The PDK used here is IHP SG13G2 with a modified .lib file: the timing, capacitance and power values were changed, while the .lef, .gds and wire RC files are unchanged. All results below are for the modified .lib, and differ from what the original PDK gives.

<file path="src/rtl/main_ram_arbiter_if.sv">
// Requester-side access port of the main RAM arbiter: one request/acknowledge
// channel carrying word/byte reads and writes.
`timescale 1ns/1ps

interface main_ram_arbiter_if;
    logic        req;
    logic        we;
    logic [15:0] addr;
    logic [1:0]  be;
    logic [15:0] wdata;
    logic        ack;
    logic [15:0] rdata;

    modport master (output req, we, addr, be, wdata, input ack, rdata);
    modport slave  (input req, we, addr, be, wdata, output ack, rdata);
endinterface

</file>
<file path="src/rtl/main_ram_arbiter.sv">
// Two-port (CPU, DMA) arbiter and sequencer in front of the 64K x 16 main RAM.
// One access at a time: IDLE -> ACCESS -> (CAPTURE) -> DONE -> IDLE.
`timescale 1ns/1ps

module main_ram_arbiter #(
    parameter bit ARB_MODE = 1'b0
) (
    input  logic                    clk,
    input  logic                    reset,
    main_ram_arbiter_if.slave       cpu,
    main_ram_arbiter_if.slave       dma,
    output logic                    ram_chipselect,
    output logic                    ram_write,
    output logic [15:0]             ram_address,
    output logic [1:0]              ram_byteenable,
    output logic [15:0]             ram_writedata,
    input  logic [15:0]             ram_readdata,
    output logic                    ram_clken,
    output logic                    ram_reset_req,
    output logic                    busy
);

    typedef enum logic [1:0] {IDLE, ACCESS, CAPTURE, DONE} state_t;
    typedef enum logic {PORT_CPU = 1'b0, PORT_DMA = 1'b1} port_t;

    state_t      state, state_next;
    port_t       grant, last_grant, winner;
    logic        any_req;
    logic        sel_we;
    logic [15:0] sel_addr;
    logic [1:0]  sel_be;
    logic [15:0] sel_wdata;
    logic [15:0] cpu_rdata_q, dma_rdata_q;

    assign any_req       = cpu.req | dma.req;
    assign ram_clken     = 1'b1;
    assign ram_reset_req = reset;
    assign busy          = (state != IDLE);
    assign cpu.rdata     = cpu_rdata_q;
    assign dma.rdata     = dma_rdata_q;

    // NOTE: every signal written here gets a default first, so no path leaves
    // it unassigned and no latch is inferred.
    always_comb begin
        state_next = state;
        winner     = dma.req ? PORT_DMA : PORT_CPU;
        cpu.ack    = 1'b0;
        dma.ack    = 1'b0;

        // A tie goes to the CPU in fixed mode, otherwise to whoever did not win last.
        if (cpu.req && dma.req)
            winner = ARB_MODE ? PORT_CPU
                              : ((last_grant == PORT_DMA) ? PORT_CPU : PORT_DMA);

        case (state)
            IDLE:    if (any_req) state_next = ACCESS;
            ACCESS:  state_next = ram_write ? DONE : CAPTURE;
            CAPTURE: state_next = DONE;
            DONE: begin
                state_next = IDLE;
                cpu.ack    = (grant == PORT_CPU);
                dma.ack    = (grant == PORT_DMA);
            end
            default: state_next = IDLE;
        endcase
    end

    always_comb begin
        if (winner == PORT_DMA) begin
            sel_we    = dma.we;
            sel_addr  = dma.addr;
            sel_be    = dma.be;
            sel_wdata = dma.wdata;
        end else begin
            sel_we    = cpu.we;
            sel_addr  = cpu.addr;
            sel_be    = cpu.be;
            sel_wdata = cpu.wdata;
        end
    end

    // NOTE: state registers use non-blocking assignments so every flop samples
    // pre-edge values regardless of statement order.
    always_ff @(posedge clk) begin
        if (reset) begin
            state          <= IDLE;
            grant          <= PORT_CPU;
            last_grant     <= PORT_DMA;
            ram_chipselect <= 1'b0;
            ram_write      <= 1'b0;
            ram_address    <= '0;
            ram_byteenable <= '0;
            ram_writedata  <= '0;
            cpu_rdata_q    <= '0;
            dma_rdata_q    <= '0;
        end else begin
            state <= state_next;
            case (state)
                IDLE: begin
                    if (any_req) begin
                        grant          <= winner;
                        last_grant     <= winner;
                        ram_chipselect <= 1'b1;
                        ram_write      <= sel_we;
                        ram_address    <= sel_addr;
                        ram_byteenable <= sel_we ? sel_be : 2'b11;
                        ram_writedata  <= sel_wdata;
                    end
                end
                ACCESS: begin
                    ram_chipselect <= 1'b0;
                    ram_write      <= 1'b0;
                end
                CAPTURE: begin
                    // RAM output is unregistered: valid now, one cycle after ACCESS.
                    if (grant == PORT_CPU) cpu_rdata_q <= ram_readdata;
                    else                   dma_rdata_q <= ram_readdata;
                end
                default: ;
            endcase
        end
    end

endmodule

</file>
<file path="src/flat_wrapper.sv">
// flat-port wrapper written by rule: the top's interface ports become plain ports
module main_ram_arbiter_flat 
#(
    parameter bit ARB_MODE = 1'b0
)
  (clk, reset, ram_chipselect, ram_write, ram_address, ram_byteenable, ram_writedata, ram_readdata, ram_clken, ram_reset_req, busy, cpu_req, cpu_we, cpu_addr, cpu_be, cpu_wdata, cpu_ack, cpu_rdata, dma_req, dma_we, dma_addr, dma_be, dma_wdata, dma_ack, dma_rdata);
  main_ram_arbiter_if cpu_i ();
  main_ram_arbiter_if dma_i ();
  input  logic clk;
  input  logic reset;
  output logic ram_chipselect;
  output logic ram_write;
  output logic [15:0] ram_address;
  output logic [1:0] ram_byteenable;
  output logic [15:0] ram_writedata;
  input  logic [15:0] ram_readdata;
  output logic ram_clken;
  output logic ram_reset_req;
  output logic busy;
  input wire logic [$bits(cpu_i.req)-1:0] cpu_req;
  input wire logic [$bits(cpu_i.we)-1:0] cpu_we;
  input wire logic [$bits(cpu_i.addr)-1:0] cpu_addr;
  input wire logic [$bits(cpu_i.be)-1:0] cpu_be;
  input wire logic [$bits(cpu_i.wdata)-1:0] cpu_wdata;
  output wire logic [$bits(cpu_i.ack)-1:0] cpu_ack;
  output wire logic [$bits(cpu_i.rdata)-1:0] cpu_rdata;
  input wire logic [$bits(dma_i.req)-1:0] dma_req;
  input wire logic [$bits(dma_i.we)-1:0] dma_we;
  input wire logic [$bits(dma_i.addr)-1:0] dma_addr;
  input wire logic [$bits(dma_i.be)-1:0] dma_be;
  input wire logic [$bits(dma_i.wdata)-1:0] dma_wdata;
  output wire logic [$bits(dma_i.ack)-1:0] dma_ack;
  output wire logic [$bits(dma_i.rdata)-1:0] dma_rdata;
  assign cpu_i.req = cpu_req;
  assign cpu_i.we = cpu_we;
  assign cpu_i.addr = cpu_addr;
  assign cpu_i.be = cpu_be;
  assign cpu_i.wdata = cpu_wdata;
  assign cpu_ack = cpu_i.ack;
  assign cpu_rdata = cpu_i.rdata;
  assign dma_i.req = dma_req;
  assign dma_i.we = dma_we;
  assign dma_i.addr = dma_addr;
  assign dma_i.be = dma_be;
  assign dma_i.wdata = dma_wdata;
  assign dma_ack = dma_i.ack;
  assign dma_rdata = dma_i.rdata;
  main_ram_arbiter #(.ARB_MODE(ARB_MODE)) u_core (.clk(clk), .reset(reset), .cpu(cpu_i), .dma(dma_i), .ram_chipselect(ram_chipselect), .ram_write(ram_write), .ram_address(ram_address), .ram_byteenable(ram_byteenable), .ram_writedata(ram_writedata), .ram_readdata(ram_readdata), .ram_clken(ram_clken), .ram_reset_req(ram_reset_req), .busy(busy));
endmodule
</file>
<file path="config.mk">
export PLATFORM = ihp-sg13g2
export DESIGN_NAME = main_ram_arbiter_flat
export DESIGN_NICKNAME = d
export VERILOG_FILES = /design/src/rtl/main_ram_arbiter_if.sv /design/src/rtl/main_ram_arbiter.sv /design/src/flat_wrapper.sv
export SDC_FILE = /design/constraint.sdc
export NUM_CORES = 1
export LEC_CHECK = 0
export BUFFER_PORTS_ARGS = -buffer_cell sg13g2_buf_2
export CORE_ASPECT_RATIO = 1.25
export CORE_UTILIZATION = 46
export CTS_BUF_LIST = sg13g2_buf_16
export CTS_CLUSTER_SIZE = 4
export DETAILED_ROUTE_END_ITERATION = 6
export LIB_FILES = /design/modified/sg13g2_stdcell_typ_1p20V_25C.lib
export PLACE_DENSITY = 0.79
export SLEW_MARGIN = 20
export SYNTH_ARGS = -nofsm -noshare
export SYNTH_HDL_FRONTEND = slang
export SYNTH_SLANG_ARGS = --single-unit
</file>
<file path="constraint.sdc">
create_clock -name clk -period 3.2 [get_ports clk]
set_clock_uncertainty 0.15 [all_clocks]
set_input_delay 0.32 -clock clk [delete_from_list [all_inputs] [get_ports clk]]
set_output_delay 0.32 -clock clk [all_outputs]
set_load 0.1 [all_outputs]
</file>
<file path="ihp-sg13g2_excerpts/config.mk">
# Some lines of ihp-sg13g2/config.mk
# A value set with ?= is a default, which the design's own settings replace.
export DONT_USE_CELLS += \
sg13g2_lgcp_1 \
sg13g2_sighold \
sg13g2_slgcp_1 \
sg13g2_dfrbp_2
export IO_PLACER_V ?= Metal2
export IO_PLACER_H ?= Metal3
export CORE_MARGIN ?= 17.5
export PLACE_DENSITY ?= 0.65
export MIN_ROUTING_LAYER    ?= Metal2
export MAX_ROUTING_LAYER    ?= Metal5
</file>
<file path="ihp-sg13g2_excerpts/tech.lef">
# Some lines of ihp-sg13g2/lef/sg13g2_tech.lef
LAYER Metal2
  TYPE ROUTING ;
  DIRECTION VERTICAL ;
  PITCH 0.48 ;
  WIDTH 0.20 ;
END Metal2
LAYER Metal3
  TYPE ROUTING ;
  DIRECTION HORIZONTAL ;
  PITCH 0.42 ;
  WIDTH 0.20 ;
END Metal3
LAYER Metal4
  TYPE ROUTING ;
  DIRECTION VERTICAL ;
  PITCH 0.48 ;
  WIDTH 0.20 ;
END Metal4
LAYER Metal5
  TYPE ROUTING ;
  DIRECTION HORIZONTAL ;
  PITCH 0.42 ;
  WIDTH 0.20 ;
END Metal5
# Some lines of ihp-sg13g2/lef/sg13g2_stdcell.lef
SITE CoreSite
  CLASS CORE ;
  SIZE 0.48 BY 3.78 ;
END CoreSite
</file>
<file path="ihp-sg13g2_excerpts/setRC.tcl">
# Some lines of ihp-sg13g2/setRC.tcl
# Resistance in kohm and capacitance in pF, per um of wire. Final timing uses extracted values instead.
set_layer_rc -layer Metal2 -resistance 2.53519E-03 -capacitance 1.69121E-04
set_layer_rc -layer Metal3 -resistance 1.54329E-03 -capacitance 1.82832E-04
set_layer_rc -layer Metal4 -resistance 6.31424E-04 -capacitance 1.66454E-04
set_layer_rc -layer Metal5 -resistance 6.84051E-04 -capacitance 8.57431E-05
set_wire_rc -signal -resistance 2.07259E-03 -capacitance 1.73072E-04
set_wire_rc -clock -resistance 2.48603E-03 -capacitance 1.44812E-04
</file>
<file path="ihp-sg13g2_excerpts/modified/cells.lib">
/* modified .lib: these are not the original PDK's values */
/* An excerpt, not the whole library; the values are the modified ones that the flow read. Cells:
   for some kinds of gate, the type with the most total area after synthesis of run 1. Some cells of
   the worst setup path after synthesis of run 1 are included. Some of that path's arcs have their
   delay table, with only the index points near the path's slews and loads. The other tables are
   samples, cut to their first index points. Other cells, attributes and tables are omitted. */
/* /design/modified/sg13g2_stdcell_typ_1p20V_25C.lib (modified) */
library (sg13g2_stdcell_typ_1p20V_25C) {
  delay_model : table_lookup;
  capacitive_load_unit (1,pf);
  leakage_power_unit : "1pW";
  time_unit : "1ns";
  voltage_unit : "1V";
  nom_voltage : 1.2;
  power_lut_template (POWER_7x7ds1) {
    variable_1 : input_transition_time;
    variable_2 : total_output_net_capacitance;
  }
  lu_table_template (TIMING_DELAY_7x7ds1) {
    variable_1 : input_net_transition;
    variable_2 : total_output_net_capacitance;
  }
  power_lut_template (passive_POWER_7x1ds1) {
    variable_1 : input_transition_time;
  }
  cell (sg13g2_a21oi_1) {
    area : 9.072;
    cell_leakage_power : 175.15;
    pin (Y) {
      direction : "output";
      function : "!((A1*A2)+B1)";
      timing () {
        related_pin : "A1";
        timing_sense : negative_unate;
        timing_type : combinational;
        cell_rise (TIMING_DELAY_7x7ds1) {
          index_1 ("0.0186, 0.0966");
          index_2 ("0.001, 0.0234");
          values ( \
            "0.0426883, 0.16262", \
            "0.0661095, 0.192157" \
          );
        }
      }
      internal_power () {
        related_pin : "B1";
        rise_power (POWER_7x7ds1) {
          index_1 ("0.0186, 0.0966, 0.174");
          index_2 ("0.001, 0.0234");
          values ( \
            "0.00160949, 0.00193062", \
            "0.00156683, 0.00175201", \
            "0.00167735, 0.00169707" \
          );
        }
      }
    }
    pin (A1) {
      direction : "input";
      capacitance : 0.00259197;
      rise_capacitance : 0.00256789;
      fall_capacitance : 0.00261605;
    }
    pin (A2) {
      direction : "input";
      capacitance : 0.00262256;
      rise_capacitance : 0.00266241;
      fall_capacitance : 0.00258272;
    }
    pin (B1) {
      direction : "input";
      capacitance : 0.00247533;
      rise_capacitance : 0.00253597;
      fall_capacitance : 0.0024147;
    }
  }
  cell (sg13g2_and3_1) {
    area : 12.7008;
    cell_leakage_power : 263.992;
    pin (X) {
      direction : "output";
      function : "(A*B*C)";
      timing () {
        related_pin : "A";
        timing_sense : positive_unate;
        timing_type : combinational;
        cell_rise (TIMING_DELAY_7x7ds1) {
          index_1 ("0.0186, 0.0966");
          index_2 ("0.001, 0.0234");
          values ( \
            "0.0899004, 0.165508", \
            "0.1217, 0.197818" \
          );
        }
      }
    }
    pin (A) {
      direction : "input";
      capacitance : 0.00238358;
      rise_capacitance : 0.00237688;
      fall_capacitance : 0.00239026;
    }
    pin (B) {
      direction : "input";
      capacitance : 0.00236355;
      rise_capacitance : 0.00240314;
      fall_capacitance : 0.00232395;
    }
    pin (C) {
      direction : "input";
      capacitance : 0.00237113;
      rise_capacitance : 0.00242201;
      fall_capacitance : 0.00232025;
    }
  }
  cell (sg13g2_buf_1) {
    area : 7.2576;
    cell_leakage_power : 223.944;
    pin (X) {
      direction : "output";
      function : "A";
    }
    pin (A) {
      direction : "input";
      capacitance : 0.00165227;
      rise_capacitance : 0.00167369;
      fall_capacitance : 0.00163086;
    }
  }
  cell (sg13g2_buf_4) {
    area : 14.5152;
    pin (X) {
      direction : "output";
      function : "A";
      timing () {
        related_pin : "A";
        timing_sense : positive_unate;
        timing_type : combinational;
        cell_rise (TIMING_DELAY_7x7ds1) {
          index_1 ("0.0186, 0.0966");
          index_2 ("0.001, 0.0936, 0.156");
          values ( \
            "0.0666109, 0.137684, 0.179064", \
            "0.105808, 0.177993, 0.219158" \
          );
        }
      }
    }
    pin (A) {
      direction : "input";
      capacitance : 0.00270257;
      rise_capacitance : 0.00281722;
      fall_capacitance : 0.00258793;
    }
  }
  cell (sg13g2_dfrbpq_1) {
    area : 48.9888;
    cell_leakage_power : 484.99;
    pin (Q) {
      direction : "output";
      function : "IQ";
      timing () {
        related_pin : "CLK";
        timing_sense : non_unate;
        timing_type : rising_edge;
        cell_rise (TIMING_DELAY_7x7ds1) {
          index_1 ("0.0186, 0.0966");
          index_2 ("0.001, 0.0234");
          values ( \
            "0.153186, 0.217125", \
            "0.190005, 0.254508" \
          );
        }
      }
    }
    pin (CLK) {
      direction : "input";
      capacitance : 0.00246502;
      rise_capacitance : 0.00264272;
      fall_capacitance : 0.00225769;
      internal_power () {
        rise_power (passive_POWER_7x1ds1) {
          index_1 ("0.0186, 0.0966");
          values ( \
            "0.00662808, 0.0063963" \
          );
        }
      }
    }
    pin (D) {
      direction : "input";
      capacitance : 0.00126346;
      rise_capacitance : 0.00125448;
      fall_capacitance : 0.00127245;
    }
    pin (RESET_B) {
      direction : "input";
      capacitance : 0.00452713;
      rise_capacitance : 0.00453597;
      fall_capacitance : 0.00451976;
    }
    ff (IQ,IQN) {
      clear : "RESET_B'";
      clocked_on : "CLK";
      next_state : "D";
    }
  }
  cell (sg13g2_inv_1) {
    area : 5.4432;
    cell_leakage_power : 61.1131;
    pin (Y) {
      direction : "output";
      function : "!(A)";
      timing () {
        related_pin : "A";
        timing_sense : negative_unate;
        timing_type : combinational;
        cell_fall (TIMING_DELAY_7x7ds1) {
          index_1 ("0.0186, 0.0966, 0.174");
          index_2 ("0.001, 0.0234");
          values ( \
            "0.0276385, 0.100286", \
            "0.055161, 0.163811", \
            "0.0700655, 0.211134" \
          );
        }
      }
    }
    pin (A) {
      direction : "input";
      capacitance : 0.00237998;
      rise_capacitance : 0.00242294;
      fall_capacitance : 0.00233704;
    }
  }
  cell (sg13g2_nand2_1) {
    area : 7.2576;
    cell_leakage_power : 116.994;
    pin (Y) {
      direction : "output";
      function : "!(A*B)";
      timing () {
        related_pin : "A";
        timing_sense : negative_unate;
        timing_type : combinational;
        cell_rise (TIMING_DELAY_7x7ds1) {
          index_1 ("0.0186, 0.0966, 0.174");
          index_2 ("0.001, 0.0234, 0.039");
          values ( \
            "0.0204462, 0.0781743, 0.117086", \
            "0.039335, 0.116562, 0.156862", \
            "0.0487614, 0.146977, 0.192091" \
          );
        }
      }
    }
    pin (A) {
      direction : "input";
      capacitance : 0.00288593;
      rise_capacitance : 0.00292764;
      fall_capacitance : 0.00284422;
    }
    pin (B) {
      direction : "input";
      capacitance : 0.00297812;
      rise_capacitance : 0.00309603;
      fall_capacitance : 0.0028602;
    }
  }
  cell (sg13g2_nor2_1) {
    area : 7.2576;
    cell_leakage_power : 171.652;
    pin (Y) {
      direction : "output";
      function : "!(A+B)";
    }
    pin (A) {
      direction : "input";
      capacitance : 0.0022501;
      rise_capacitance : 0.00222901;
      fall_capacitance : 0.00227119;
    }
    pin (B) {
      direction : "input";
      capacitance : 0.0021601;
      rise_capacitance : 0.00221465;
      fall_capacitance : 0.00210555;
    }
  }
  cell (sg13g2_nor3_1) {
    area : 9.072;
    pin (Y) {
      direction : "output";
      function : "!(A+B+C)";
      timing () {
        related_pin : "A";
        timing_sense : negative_unate;
        timing_type : combinational;
        cell_rise (TIMING_DELAY_7x7ds1) {
          index_1 ("0.0186, 0.0966");
          index_2 ("0.0648, 0.108");
          values ( \
            "0.675781, 1.07576", \
            "0.706097, 1.10669" \
          );
        }
      }
    }
    pin (A) {
      direction : "input";
      capacitance : 0.00222813;
      rise_capacitance : 0.0021979;
      fall_capacitance : 0.00225835;
    }
    pin (B) {
      direction : "input";
      capacitance : 0.00223647;
      rise_capacitance : 0.00222936;
      fall_capacitance : 0.00224359;
    }
    pin (C) {
      direction : "input";
      capacitance : 0.00214508;
      rise_capacitance : 0.00220237;
      fall_capacitance : 0.00208779;
    }
  }
  cell (sg13g2_o21ai_1) {
    area : 9.072;
    cell_leakage_power : 151.968;
    pin (Y) {
      direction : "output";
      function : "!((A1+A2)*B1)";
      timing () {
        related_pin : "A1";
        timing_sense : negative_unate;
        timing_type : combinational;
        cell_rise (TIMING_DELAY_7x7ds1) {
          index_1 ("0.0186, 0.0966");
          index_2 ("0.001, 0.0234");
          values ( \
            "0.100931, 0.337677", \
            "0.143976, 0.386608" \
          );
        }
      }
      internal_power () {
        related_pin : "B1";
        rise_power (POWER_7x7ds1) {
          index_1 ("0.0186, 0.0966");
          index_2 ("0.001, 0.0234, 0.039");
          values ( \
            "0.000949377, 0.00123727, 0.001233", \
            "0.000863401, 0.00110496, 0.00112681" \
          );
        }
      }
    }
    pin (A1) {
      direction : "input";
      capacitance : 0.0023938;
      rise_capacitance : 0.00245957;
      fall_capacitance : 0.00232803;
    }
    pin (A2) {
      direction : "input";
      capacitance : 0.00237183;
      rise_capacitance : 0.00250455;
      fall_capacitance : 0.0022391;
    }
    pin (B1) {
      direction : "input";
      capacitance : 0.00227884;
      rise_capacitance : 0.00234273;
      fall_capacitance : 0.00221494;
    }
  }
  cell (sg13g2_tiehi) {
    area : 7.2576;
    cell_leakage_power : 75.4859;
    pin (L_HI) {
      direction : "output";
      function : "1";
    }
  }
}
</file>
The following results are with the modified .lib, not the original.
---- After elaboration in Yosys (flattened, before gate mapping) ----
Cells that the tools add are included.
operators by class
  eq/ne operators ......................... 4
  multiplexer cells ....................... 17
  bitwise gates (word level) .............. 2
  reductions and logical operators ........ 8
operator list
  cell                                                                      number
  16-bit two-way mux                                                        2
  1-bit two-way mux                                                         9
  2-bit one-hot mux with 4 select lines                                     1
  2-bit AND reduction                                                       4
  2-bit two-way mux                                                         3
  2-bit equality test (second input constant)                               2
  1-bit one-hot mux with 2 select lines                                     2
  2-bit nonzero test                                                        2
  2-bit by 1-bit equality test with 1-bit output (second input constant)    1
  2-bit zero test                                                           1
  2-bit by 1-bit inequality test with 1-bit output (second input constant)  1
  1-bit logical AND                                                         1
  1-bit NOT                                                                 1
  1-bit bitwise OR                                                          1
word-level totals
  register bits after elaboration ......... 72
  bits of input ports ..................... 90
  output and inout bits ................... 73
  logic and storage cells ................. 41

---- Longest topological paths before layout ----
Gate-level depths: netlist of run 1.
  depth after elaboration ................. 5
  depth in mapped cells ................... 8

---- Least setup slack after synthesis of run 1 ----
OpenSTA, ideal clock, no wires.
  path kind ............................... register to output
  from .................................... register u_core.state[1]
  to ...................................... output port cpu_ack
  arrival time ............................ 1.304 ns
  required time ........................... 2.730 ns
  setup slack ............................. 1.426 ns
  cell stages (with the launch flop) ...... 4
  path buffers ............................ 1
  cells stage by stage .................... dfrbpq_1 -> buf_4 -> inv_1 -> nor3_1
between the ends
  cells in the longest elaborated chain, start to end .. 2
RTL lines
  what                    line                    text
  start, declared         main_ram_arbiter.sv:26  state_t state, state_next;
  start signal, assigned  main_ram_arbiter.sv:97  state <= state_next;
  2-bit equality test     main_ram_arbiter.sv:55  case (state)
  1-bit two-way mux       main_ram_arbiter.sv:55
  end, declared           flat_wrapper.sv:25      output wire logic [$bits(cpu_i.ack)-1:0] cpu_ack;
No other way between the ends.

---- Final worst setup path of run 1 ----
  from .................................... register u_core.state[0]
  to ...................................... register u_core.ram_writedata[0]
between the ends
  cells in the longest elaborated chain, start to end .. 2
RTL lines
  what                                  line                     text
  2-bit zero test                       main_ram_arbiter.sv:98   case (state)
  2-bit AND reduction (no source line)  --
  end signal, assigned                  main_ram_arbiter.sv:107  ram_writedata <= sel_wdata;
  end, declared                         main_ram_arbiter.sv:16   output logic [15:0] ram_writedata,
No other way between the ends.
A chain may end at the register's enable or synchronous reset.

---- Cells and area after synthesis of run 1, for the excerpt's cell types ----
cells by type
  cell type                      number  area of all instances (sq um)
  dfrbpq_1                       72      3527.2
  o21ai_1                        72      653.2
  a21oi_1                        70      635.0
  nand2_1                        67      486.3
  buf_1                          21      152.4
  buf_4                          4       58.1
  nor2_1                         7       50.8
  inv_1                          5       27.2
  nor3_1                         3       27.2
  and3_1                         2       25.4
  tiehi                          1       7.3
  types not in the excerpt (11)  59      693.0
  total                          383     6343.1

---- Slew, load and delay along the worst setup path after synthesis of run 1 ----
OpenSTA, ideal clock, no wires.
launch
  path kind ............................... register to output
  launch clock arrival .................... 0.0000 ns
arc by arc
  cell type  arc     transitions  input transition (ns)  fanout  load capacitance (pF)  arc delay (ns)
  dfrbpq_1   CLK->Q  rise->rise   0.0000                 1       0.0028                 0.1496
  buf_4      A->X    rise->rise   0.0236                 8       0.0208                 0.0844
  inv_1      A->Y    rise->fall   0.0358                 3       0.0077                 0.0579
  nor3_1     A->Y    fall->rise   0.0458                 1       0.1000                 1.0124
end of the path
  arrival time ............................ 1.3043 ns
  required time ........................... 2.7300 ns
  setup slack ............................. 1.4257 ns

The following results are with the modified .lib, not the original.
==> key figures, run 1 <==
Critical path
  • Cell with the biggest individual delay on the critical path: dfrbpq_1
  • Family of cells with the greatest summed delay on the critical path: buffers and inverters
  • Largest driver fanout on the critical path: 8
  • Arrival @ worst endpoint: 1420 ps
  • Delay contributed by the slowest stage of the critical path: 220 ps
  • CP cell instances: nor2_2, inv_2, nor2_2, buf_1, buf_1, buf_1, o21ai_1, a21oi_1
  • Type of origin of the critical path: flip-flop
  • CP Buf/Inv Count: 4
  • Type of the worst setup path: reg2reg
  • Worst path required time: 3100 ps
  • Crit-path most repeated cell: buf_1
  • Type of destination of the critical path: flip-flop

Clocking
  • Clock transition at the registers of the reported paths: 20 ps
  • Resize count post-CTS: 0
  • Number of clock sinks seen by CTS: 72
  • Hold buffer count at CTS: 0
  • Post-CTS setup repair buffer count: 0
  • Bufs on Longest Clock Path: 2
  • TritonCTS clock tree: built
  • CTS root buffer: buf_16
  • Total CTS buffers: 17
  • CTS H-tree lvls: 4
  • Clock latency reported for the late side of the worst-skew pair: 170 ps

Global route
  • Antenna violations before repair: 0
  • Pin count of the biggest net entering global routing: 17
  • Global-route wire length before repair: 23.4 mm
  • Residual overflow from global routing: 0
  • Vias in the first global route: 3,587
  • Total Routing Usage GR: 8.89%

Logic synthesis
  • Total of flip-flops plus latches after synthesis: 72
  • Cell taking the most area after synthesis: dfrbpq_1
  • Proportion of synthesized area in mux cells: 0%
  • Share of the synthesized area in compound gates (AO/OA/AOI/OAI): 20.7%
  • Synth top area cells: dfrbpq_1 56%, o21ai_1 10%, a21oi_1 10%
  • Average cell area after synthesis: 16.6 um^2
  • Simple-gate share of the synthesized area: 17.9%
  • Predominant post-synthesis flop cell: dfrbpq_1
  • Cell variety after synth: 22
  • Total number of yosys warnings: 1
  • Share of the yosys chip area belonging to registers: 55.6%
  • Area share of the largest cell type after synthesis: 55.6%
  • Xor/xnor share of the synthesized area: 0%
  • Number of standard cells after synthesis: 383
  • Netlist Area Pre-Place: 0.00634 mm^2
  • Dominant combinational cell family by area after synthesis: compound AO/OA/AOI/OAI gates

STA
  • Share of the clock period used by the worst path: 47.7%
  • Post-route worst setup slack: 1670 ps
  • # setup viols final: 0
  • Final Slew Violations: 0
  • F_max: 0.655 GHz
  • Max-fanout violation count: 1
  • Headroom to the max-slew limit: 91.3%
  • Pin slew with the least headroom to its limit: 217 ps
  • Crit path time final: 1530 ps
  • Number of endpoints with negative hold slack in the final report: 0
  • Unrepaired setup endpoints after global routing: false
  • Setup Total Neg Slack: 0 ps

Power
  • Peak VDD IR: 0.00178 V
  • Power density relative to cell area: 214 mW/mm^2
  • Cell leakage power: 0.464 uW

Drt
  • WL/cell: 22.9 um
  • Violation count after the first detailed-route iteration: 145
  • Post-DR vias/cell: 5.11
  • Vias post-DR: 3,317
  • DRC violations left: 0
  • Detailed Route WL: 14.9 mm
  • Number of nets still failing antenna checks after routing: 0
  • Router iterations before antenna repair: 4

Cells and area
  • Post-layout nets: 733
  • Diode insertion count for antenna repair: 0
  • Final std cells w/o fill: 649
  • Fraction of final layout cells sized beyond drive strength 1: 28.2%
  • Fillers: 664
  • Layout overhead on the synthesized area: 43.8%

Flow run
  • Number of maximum-capacitance constraint violations: 0

Floorplanning
  • Initial core utilization: 47.2%
  • Overall die area: 0.0233 mm^2
  • Horizontal extent of the die: 140 um
  • Row Count: 34
  • Die extent in y: 166 um
  • Top-Level Pins: 163
  • Number of well taps: 0
  • Total core area: 0.0134 mm^2

Placed design
  • Routability congestion estimate from global placement: 0.593
  • Number of buffers added on ports: 161
  • Placed wire-length estimate after detailed placement: 12.2 mm
  • Cells after DPL: 624
  • Post-placement worst setup slack: 1570 ps

Min path
  • HP Class: reg2reg

Status
  • Violations in the final reports: fanout limit
  • Result of the run: finished with violations
kinds of logic (layout without fill, tap and decap cells):
| kind of cell | count (synthesis) | count (layout) |
|---|---|---|
| DFF | 72 | 72 |
| other | 1 | 73 |
| buffers and inverters | 41 | 235 |
| and+or+nand+nor | 125 | 125 |
| AOI/OAI and AO/OA | 144 | 144 |
routing by layer:
layer	track usage (%)	wire length [um]	vias up	share of wire, %
Metal3	14.2	6840	37	46
Metal5	0	0	-	0
Metal2	22.1	7830	1443	53
Metal4	0.117	210	0	1.4
Metal1	-	-	1837	-
registers in the layout, indices dropped and copies added (netlist names):
| name | flops |
|---|---|
| u_core.ram_chipselect | 1 |
| u_core.grant | 1 |
| u_core.ram_byteenable | 2 |
| u_core.last_grant | 1 |
| u_core.ram_writedata | 16 |
| u_core.state | 2 |
| u_core.dma.rdata | 16 |
| u_core.ram_write | 1 |
| u_core.cpu.rdata | 16 |
| u_core.ram_address | 16 |
cell usage after synthesis, types with 3 or more instances:
cell,instances
nand2_1,67
nor2_1,7
dfrbpq_1,72
o21ai_1,72
nor3_1,3
nor2_2,3
buf_4,4
a21oi_1,70
nand3b_1,32
inv_1,5
nand2b_1,4
buf_1,21
buf_2,8
per-stage QoR:
step / utilization, % / cell area (um^2) / power, uW / hold WS, ps
after floorplan: - / 6870 / 1150 / 162
after global placement: 61.8 / 8310 / 1250 / 117
after detailed placement: 61.8 / 8310 / 1250 / 120
after CTS: 67.8 / 9120 / 1970 / 126
after global routing: 67.8 / 9120 / 2050 / 141
final: 67.8 / 9120 / 1950 / 124
placed cells by master, fill, tap and decap left out:
cell / Yosys / layout
a21oi_1: 70 / 70
a22oi_1: 2 / 2
and2_1: 2 / 2
and3_1: 2 / 2
buf_1: 21 / 43
buf_16: 0 / 17
buf_2: 8 / 161
dfrbpq_1: 72 / 72
inv_1: 5 / 13
inv_2: 1 / 1
nand2_1: 67 / 67
nand2_2: 1 / 1
nand2b_1: 4 / 4
nand3b_1: 32 / 32
nand4_1: 2 / 2
nor2_1: 7 / 7
nor2_2: 3 / 3
nor2b_1: 2 / 2
nor3_1: 3 / 3
o21ai_1: 72 / 72
tiehi: 1 / 73
worst paths after layout:
path / startpoint / end / slack, ps / cells past startpoint
worst max-delay path: u_core.state[0] / u_core.ram_writedata[0] / 1670 / 8
worst min-delay path: u_core.dma.rdata[0] / u_core.dma.rdata[0] / 120 / 2
worst max register to register: u_core.state[0] / u_core.ram_writedata[0] / 1670 / 8
worst min register to register: u_core.dma.rdata[0] / u_core.dma.rdata[0] / 120 / 2
worst reg2reg max path, stage delays in order, from the launching register on:
cell and delay [ps]:
dfrbpq_1 220, nor2_2 150, inv_2 80, nor2_2 110, buf_1 150, buf_1 160
buf_1 160, o21ai_1 150, a21oi_1 80
power breakdown:
group / internal [uW] / total [uW] / switching [uW]
combinational: 72.6 / 439 / 367
sequential: 787 / 811 / 23.8
clock: 441 / 703 / 261
cell type report:
class | instances | area (um^2) | area share (%)
Multi-Input combinational cell | 269 | 2440 | 26.8
Clock inverter | 8 | 43.5 | 0.477
Timing Repair Buffer | 204 | 1770 | 19.4
Tie cell | 73 | 530 | 5.81
Sequential cell | 72 | 3530 | 38.7
Clock buffer | 17 | 771 | 8.45
Inverter | 6 | 34.5 | 0.378
Note: power is estimated with default switching activity, not from simulation.
==> inputs of run 2 (changes only) <==
clock period = 1.5 ns   (was 3.2 ns; I/O delays follow)
The following results are with the modified .lib, not the original.
==> run 2 against run 1 <==
Effect of this change: the run still ends with fanout limit unresolved; clock power up 110%; final cell count is 3.7% higher; worst setup slack worse by 1500 ps; wire length is 8.0% higher; critical path depth is 2 lower; combinational power increased by 120%; critical endpoint is now u_core.ram_write; largest power group unchanged.
==> key figures, run 2 (same netlist as run 1, synthesis figures left out) <==
Power
  • Proportion of power drawn by flip-flops and latches: 41.3%
  • Proportion of power drawn by the clock network: 35.6%
  • Peak VDD IR: 0.00529 V
  • Net switching power: 1400 uW
  • Int Pwr: 2790 uW
  • Cell leakage power: 0.450 uW
  • Power density relative to cell area: 443 mW/mm^2
  • Switching portion of total power: 33.4%
  • Logic gate share of total power: 23.1%

Cells and area
  • Post-layout nets: 757
  • Final std cells w/o fill: 673
  • Layout overhead on the synthesized area: 49.1%
  • Leading cell type in the layout, fill and taps excluded: buf_2
  • Diode insertion count for antenna repair: 0
  • Fraction of final layout cells sized beyond drive strength 1: 27.3%
  • Highest-count cells in the layout ignoring fill and taps: 161 x buf_2, 73 x tiehi, 72 x o21ai_1, 72 x dfrbpq_1, 70 x a21oi_1

Critical path
  • Endpoint of the worst register-to-register path: u_core.ram_address[5]
  • Delay contributed by the slowest stage of the critical path: 330 ps
  • Family of cells with the greatest summed delay on the critical path: buffers and inverters
  • Worst path required time: 1370 ps
  • Crit-path most repeated cell: o21ai_1
  • Type of origin of the critical path: input port
  • Type of the worst setup path: in2reg
  • Cell with the biggest individual delay on the critical path: dlygate4sd3_1
  • Worst Reg-to-Reg Cells: 7
  • CP startpoint: reset
  • Type of destination of the critical path: flip-flop
  • CP Buf/Inv Count: 4
  • CP cell instances: dlygate4sd3_1, buf_2, inv_1, buf_1, o21ai_1, o21ai_1
  • Source of the worst register-to-register timing path: u_core.state[0]
  • R2r setup slk: 160 ps
  • Largest driver fanout on the critical path: 8
  • Arrival @ worst endpoint: 1210 ps

Floorplanning
  • Horizontal extent of the die: 140 um
  • Top-Level Pins: 163
  • Die extent in y: 166 um
  • Total core area: 0.0134 mm^2
  • Row Count: 34
  • Initial core utilization: 47.2%
  • Overall die area: 0.0233 mm^2
  • Number of well taps: 0

Global route
  • Global-route wire length before repair: 24.9 mm
  • Grt peak-use layer: Metal2
  • Vias in the first global route: 3,729
  • Total Routing Usage GR: 9.50%
  • Global-route track usage on Metal4: 0%
  • Metal3 demand-to-capacity share in global routing: 14.3%
  • Pin count of the biggest net entering global routing: 17
  • Global-route Metal2 utilization: 24.8%
  • Residual overflow from global routing: 0
  • Antenna violations before repair: 0

Drt
  • WL/cell: 23.9 um
  • Detailed Route WL: 16.1 mm
  • Post-DR vias/cell: 5.24
  • Number of nets still failing antenna checks after routing: 0
  • DRC violations left: 0
  • Vias post-DR: 3,525
  • Violation count after the first detailed-route iteration: 179
  • Router iterations before antenna repair: 4

STA
  • Final Slew Violations: 0
  • Unrepaired setup endpoints after global routing: false
  • # setup viols final: 0
  • Share of the clock period used by the worst path: 89.5%
  • F_max: 0.745 GHz
  • Max-fanout violation count: 1
  • Post-route worst setup slack: 158 ps
  • Pin slew with the least headroom to its limit: 214 ps
  • Worst hold slack: 92.0 ps
  • Number of endpoints with negative hold slack in the final report: 0
  • Setup Total Neg Slack: 0 ps
  • Headroom to the max-slew limit: 91.4%
  • Crit path time final: 1340 ps

Status
  • Violations in the final reports: fanout limit
  • Result of the run: finished with violations

Placed design
  • Number of buffers added on ports: 161
  • Placed wire-length estimate after detailed placement: 12.9 mm
  • Post-placement worst setup slack: 197 ps
  • Routability congestion estimate from global placement: 0.584
  • Cells after DPL: 631

Flow run
  • Number of maximum-capacitance constraint violations: 0

Clocking
  • Number of clock sinks seen by CTS: 72
  • Bufs on Longest Clock Path: 2
  • Total CTS buffers: 17
  • Resize count post-CTS: 0
  • Hold buffer count at CTS: 17
  • TritonCTS clock tree: built
  • Clock latency reported for the late side of the worst-skew pair: 170 ps
  • Clock transition at the registers of the reported paths: 20 ps
  • CTS H-tree lvls: 4
  • Post-CTS setup repair buffer count: 0
  • CTS root buffer: buf_16

Min path
  • HP Class: in2reg
  • Worst Hold End: u_core.ram_writedata[14]
  • Min-delay src: cpu_wdata[14]
  • WHS Path Cells: 3
==> run 2: cell count changes in the layout (fill, tap and decap cells not counted) <==
cell | previous run | this run
nor3_2 | 0 | 1
buf_1 | 43 | 50
nor3_1 | 3 | 2
dlygate4sd3_1 | 0 | 17
==> run 2: worst max-delay path by stage <==
stage	to	slack [ps]	cells after the start
after global routing	u_core.ram_write	10	6
after CTS	u_core.ram_write	150	6
after floorplan	u_core.ram_writedata[0]	210	8
after global placement	u_core.ram_writedata[12]	270	7
final	u_core.ram_write	160	6
after detailed placement	u_core.ram_writedata[0]	200	7
==> run 2: final cells by class <==
cell class	instances	area, um^2
Clock buffer	17	771
Timing Repair Buffer	228	2100
Tie cell	73	530
Clock inverter	8	43.5
Sequential cell	72	3530
Inverter	6	34.5
Fill cell	653	3990
Multi-Input combinational cell	269	2450
==> run 2: tightest hold or removal path, stage by stage <==
cell and delay [ps]:
buf_2 50, o21ai_1 90, a21oi_1 70
==> run 2: power by group through the flow <==
stage               clock network (uW)  registers (uW)  logic (uW)
floorplan                            0            2210         250
global placement                     0            1740         929
detailed placement                   0            1740         946
CTS                               1520            1730         966
global route                      1600            1750        1030
finish                            1490            1730         967
==> run 2: through the flow <==
step           power [uW]  instance area (um^2)  utilization (%)
2_1_floorplan        2460                  6870                -
3_3_place_gp         2670                  8370             62.2
3_5_place_dp         2690                  8370             62.2
4_1_cts              4220                  9460             70.3
5_1_grt              4380                  9460             70.3
6_report             4190                  9460             70.3
==> run 2: per-layer routing <==
layer,share of wire (%),wire (um)
Metal5,0,0
Metal4,2.2,359
Metal2,54,8680
Metal3,44,7030
==> inputs of run 3 (changes only) <==
ABC_AREA = 1   (was default)
The following results are with the modified .lib, not the original.
==> run 3 against run 2 <==
Effect of this change: the flow still finishes with violations (fanout limit); global-route usage up 0.31 points; critical path depth is 2 higher; register-to-register slack lost 40 ps; non-clock buffer count is 17 higher; sequential share of layout area decreased by 1.7 points; final area grew 4.9%; total power grew 8.1%; first-iteration DRC count shrank 8.9%; clock-buffer cell count is the same; synthesized cell count is 7.0% higher; hold slack got worse by 85 ps; area after synthesis rose by 1.3%; critical endpoint is now u_core.dma.rdata[5].
==> key figures, run 3 <==
Cells and area
  • Diode insertion count for antenna repair: 0
  • Post-layout nets: 810
  • Flip-flop and latch area: 0.00353 mm^2
  • Footprint of the multi-input gates: 0.00252 mm^2
  • Highest-count cells in the layout ignoring fill and taps: 165 x buf_2, 143 x nand2_1, 94 x a21oi_1
  • Leading cell type in the layout, fill and taps excluded: buf_2
  • Final std cells w/o fill: 726
  • Fillers: 604
  • Fraction of final layout cells sized beyond drive strength 1: 28.0%
  • Layout overhead on the synthesized area: 54.3%

Logic synthesis
  • Synth top area cells: dfrbpq_1 55%, nand2_1 16%, a21oi_1 13%
  • Average cell area after synthesis: 15.7 um^2
  • Cell variety after synth: 20
  • Netlist Area Pre-Place: 0.00643 mm^2
  • Post-synth top cells: 143 x nand2_1, 94 x a21oi_1, 72 x dfrbpq_1
  • Total number of yosys warnings: 1
  • Area share of the largest cell type after synthesis: 54.9%
  • Predominant post-synthesis flop cell: dfrbpq_1
  • Most frequently used cell type in the post-synthesis netlist: nand2_1
  • Number of standard cells after synthesis: 410
  • Share of the yosys chip area belonging to registers: 54.9%
  • Cell taking the most area after synthesis: dfrbpq_1
  • Total of flip-flops plus latches after synthesis: 72

Min path
  • HP Class: in2reg
  • WHS Path Cells: 3

STA
  • # setup viols final: 0
  • Max-fanout violation count: 1
  • F_max: 0.723 GHz
  • Post-route worst setup slack: 116 ps
  • Unrepaired setup endpoints after global routing: false
  • Setup Total Neg Slack: 0 ps
  • Headroom to the max-slew limit: 91.3%
  • Pin slew with the least headroom to its limit: 218 ps
  • Number of endpoints with negative hold slack in the final report: 0
  • Final Slew Violations: 0
  • Share of the clock period used by the worst path: 92.2%
  • Crit path time final: 1380 ps

Drt
  • Number of nets still failing antenna checks after routing: 0
  • WL/cell: 23.3 um
  • Detailed Route WL: 16.9 mm
  • Router iterations before antenna repair: 7
  • Vias post-DR: 3,686
  • Post-DR vias/cell: 5.08
  • Violation count after the first detailed-route iteration: 163
  • DRC violations left: 0

Placed design
  • Routability congestion estimate from global placement: 0.551
  • Cells after DPL: 661
  • Placed wire-length estimate after detailed placement: 12.8 mm
  • Number of buffers added on ports: 161
  • Post-placement worst setup slack: 286 ps

Critical path
  • Delay contributed by the slowest stage of the critical path: 340 ps
  • Type of the worst setup path: reg2reg
  • CP cell instances: inv_4, nor2_2, nand2_2, inv_4, buf_1, nand2_1, a21oi_1, dlygate4sd3_1
  • Arrival @ worst endpoint: 1290 ps
  • CP Buf/Inv Count: 4
  • Family of cells with the greatest summed delay on the critical path: buffers and inverters
  • Type of destination of the critical path: flip-flop
  • Type of origin of the critical path: flip-flop
  • Crit. path cell count: 8
  • Cell with the biggest individual delay on the critical path: dlygate4sd3_1
  • Worst Reg-to-Reg Cells: 8
  • Worst path required time: 1410 ps
  • Largest driver fanout on the critical path: 7
  • Crit-path most repeated cell: inv_4

Clocking
  • Hold buffer count at CTS: 40
  • CTS root buffer: buf_16
  • Bufs on Longest Clock Path: 2
  • Clock transition at the registers of the reported paths: 20 ps
  • Clock latency reported for the late side of the worst-skew pair: 170 ps
  • Resize count post-CTS: 0
  • TritonCTS clock tree: built
  • Total CTS buffers: 17
  • Post-CTS setup repair buffer count: 0
  • Number of clock sinks seen by CTS: 72
  • CTS H-tree lvls: 4

Floorplanning
  • Top-Level Pins: 163
  • Total core area: 0.0135 mm^2
  • Initial core utilization: 47.6%
  • Overall die area: 0.0235 mm^2
  • Horizontal extent of the die: 141 um
  • Die extent in y: 167 um
  • Row Count: 34
  • Number of well taps: 0

Status
  • Violations in the final reports: fanout limit
  • Result of the run: finished with violations

Global route
  • Global-route track usage on Metal4: 0.0775%
  • Global-route Metal2 utilization: 25.8%
  • Pin count of the biggest net entering global routing: 17
  • Metal3 demand-to-capacity share in global routing: 14.6%
  • Global-route wire length before repair: 26.0 mm
  • Grt peak-use layer: Metal2
  • Residual overflow from global routing: 0
  • Total Routing Usage GR: 9.82%
  • Vias in the first global route: 3,772
  • Antenna violations before repair: 0

Power
  • Cell leakage power: 0.446 uW
  • Power density relative to cell area: 457 mW/mm^2
  • Peak VDD IR: 0.00772 V

Flow run
  • Number of maximum-capacitance constraint violations: 0
## run 3: changes by cell type in the layout (fill, tap and decap cells not counted), sizes merged, moves of 6 or more
cell,delta
nand2,+78
nand2b,+30
buf,-6
nand3b,-32
a21oi,+35
o21ai,-71
dlygate4sd3,+23
## run 3: stage by stage
step / util (%) / total power [uW] / area (um^2) / hold WS (ps)
final: 73.4 / 4530 / 9920 / 6.82
after floorplan: - / 2720 / 6950 / 97.9
after CTS: 73.4 / 4550 / 9920 / 0.537
after global placement: 62.6 / 2950 / 8450 / 121
after detailed placement: 62.6 / 2980 / 8450 / 126
after global routing: 73.4 / 4740 / 9920 / 4.17
## run 3: worst register-to-register path, delay by kind of cell (launching register included)
| kind | cells | stage delay (ps) |
|---|---|---|
| buffers and inverters | 4 | 600 |
| AND/OR/NAND/NOR | 3 | 260 |
| AO/OA/AOI/OAI | 1 | 50 |
| flip-flops | 1 | 200 |
## run 3: cells by family after synthesis
family,after synthesis,share of synthesized area [%]
compound gates,106,15.9
buf+inv,37,5.73
flops,72,54.9
simple gates,194,23.4
other cells,1,0.113
## run 3: layout make-up
cell class                 count  share of cell area [%]
inverter                      11                   0.841
timing repair buffer         245                    24.6
sequential                    72                    35.6
clock buffer                  17                    7.77
clock inverter                 8                   0.439
multi-input combinational    300                    25.4
tie                           73                    5.34
## run 3: final timing paths
kind | end | slack, ps | from
min | u_core.ram_writedata[15] | 7 | dma_wdata[15]
min reg2reg | u_core.dma.rdata[7] | 130 | u_core.dma.rdata[7]
max reg2reg | u_core.dma.rdata[5] | 120 | u_core.state[1]
max | u_core.dma.rdata[5] | 120 | u_core.state[1]
## run 3: where the power goes
part / switching [uW] / total (uW) / internal [uW]
combinational: 1010 / 1260 / 249
sequential: 59.5 / 1770 / 1710
clock: 559 / 1500 / 941
## run 3: routing by layer
layer	vias to the layer above	wire length, um
Metal4	2	541
Metal5	-	0
Metal2	1644	9220
Metal1	1944	-
Metal3	96	7160
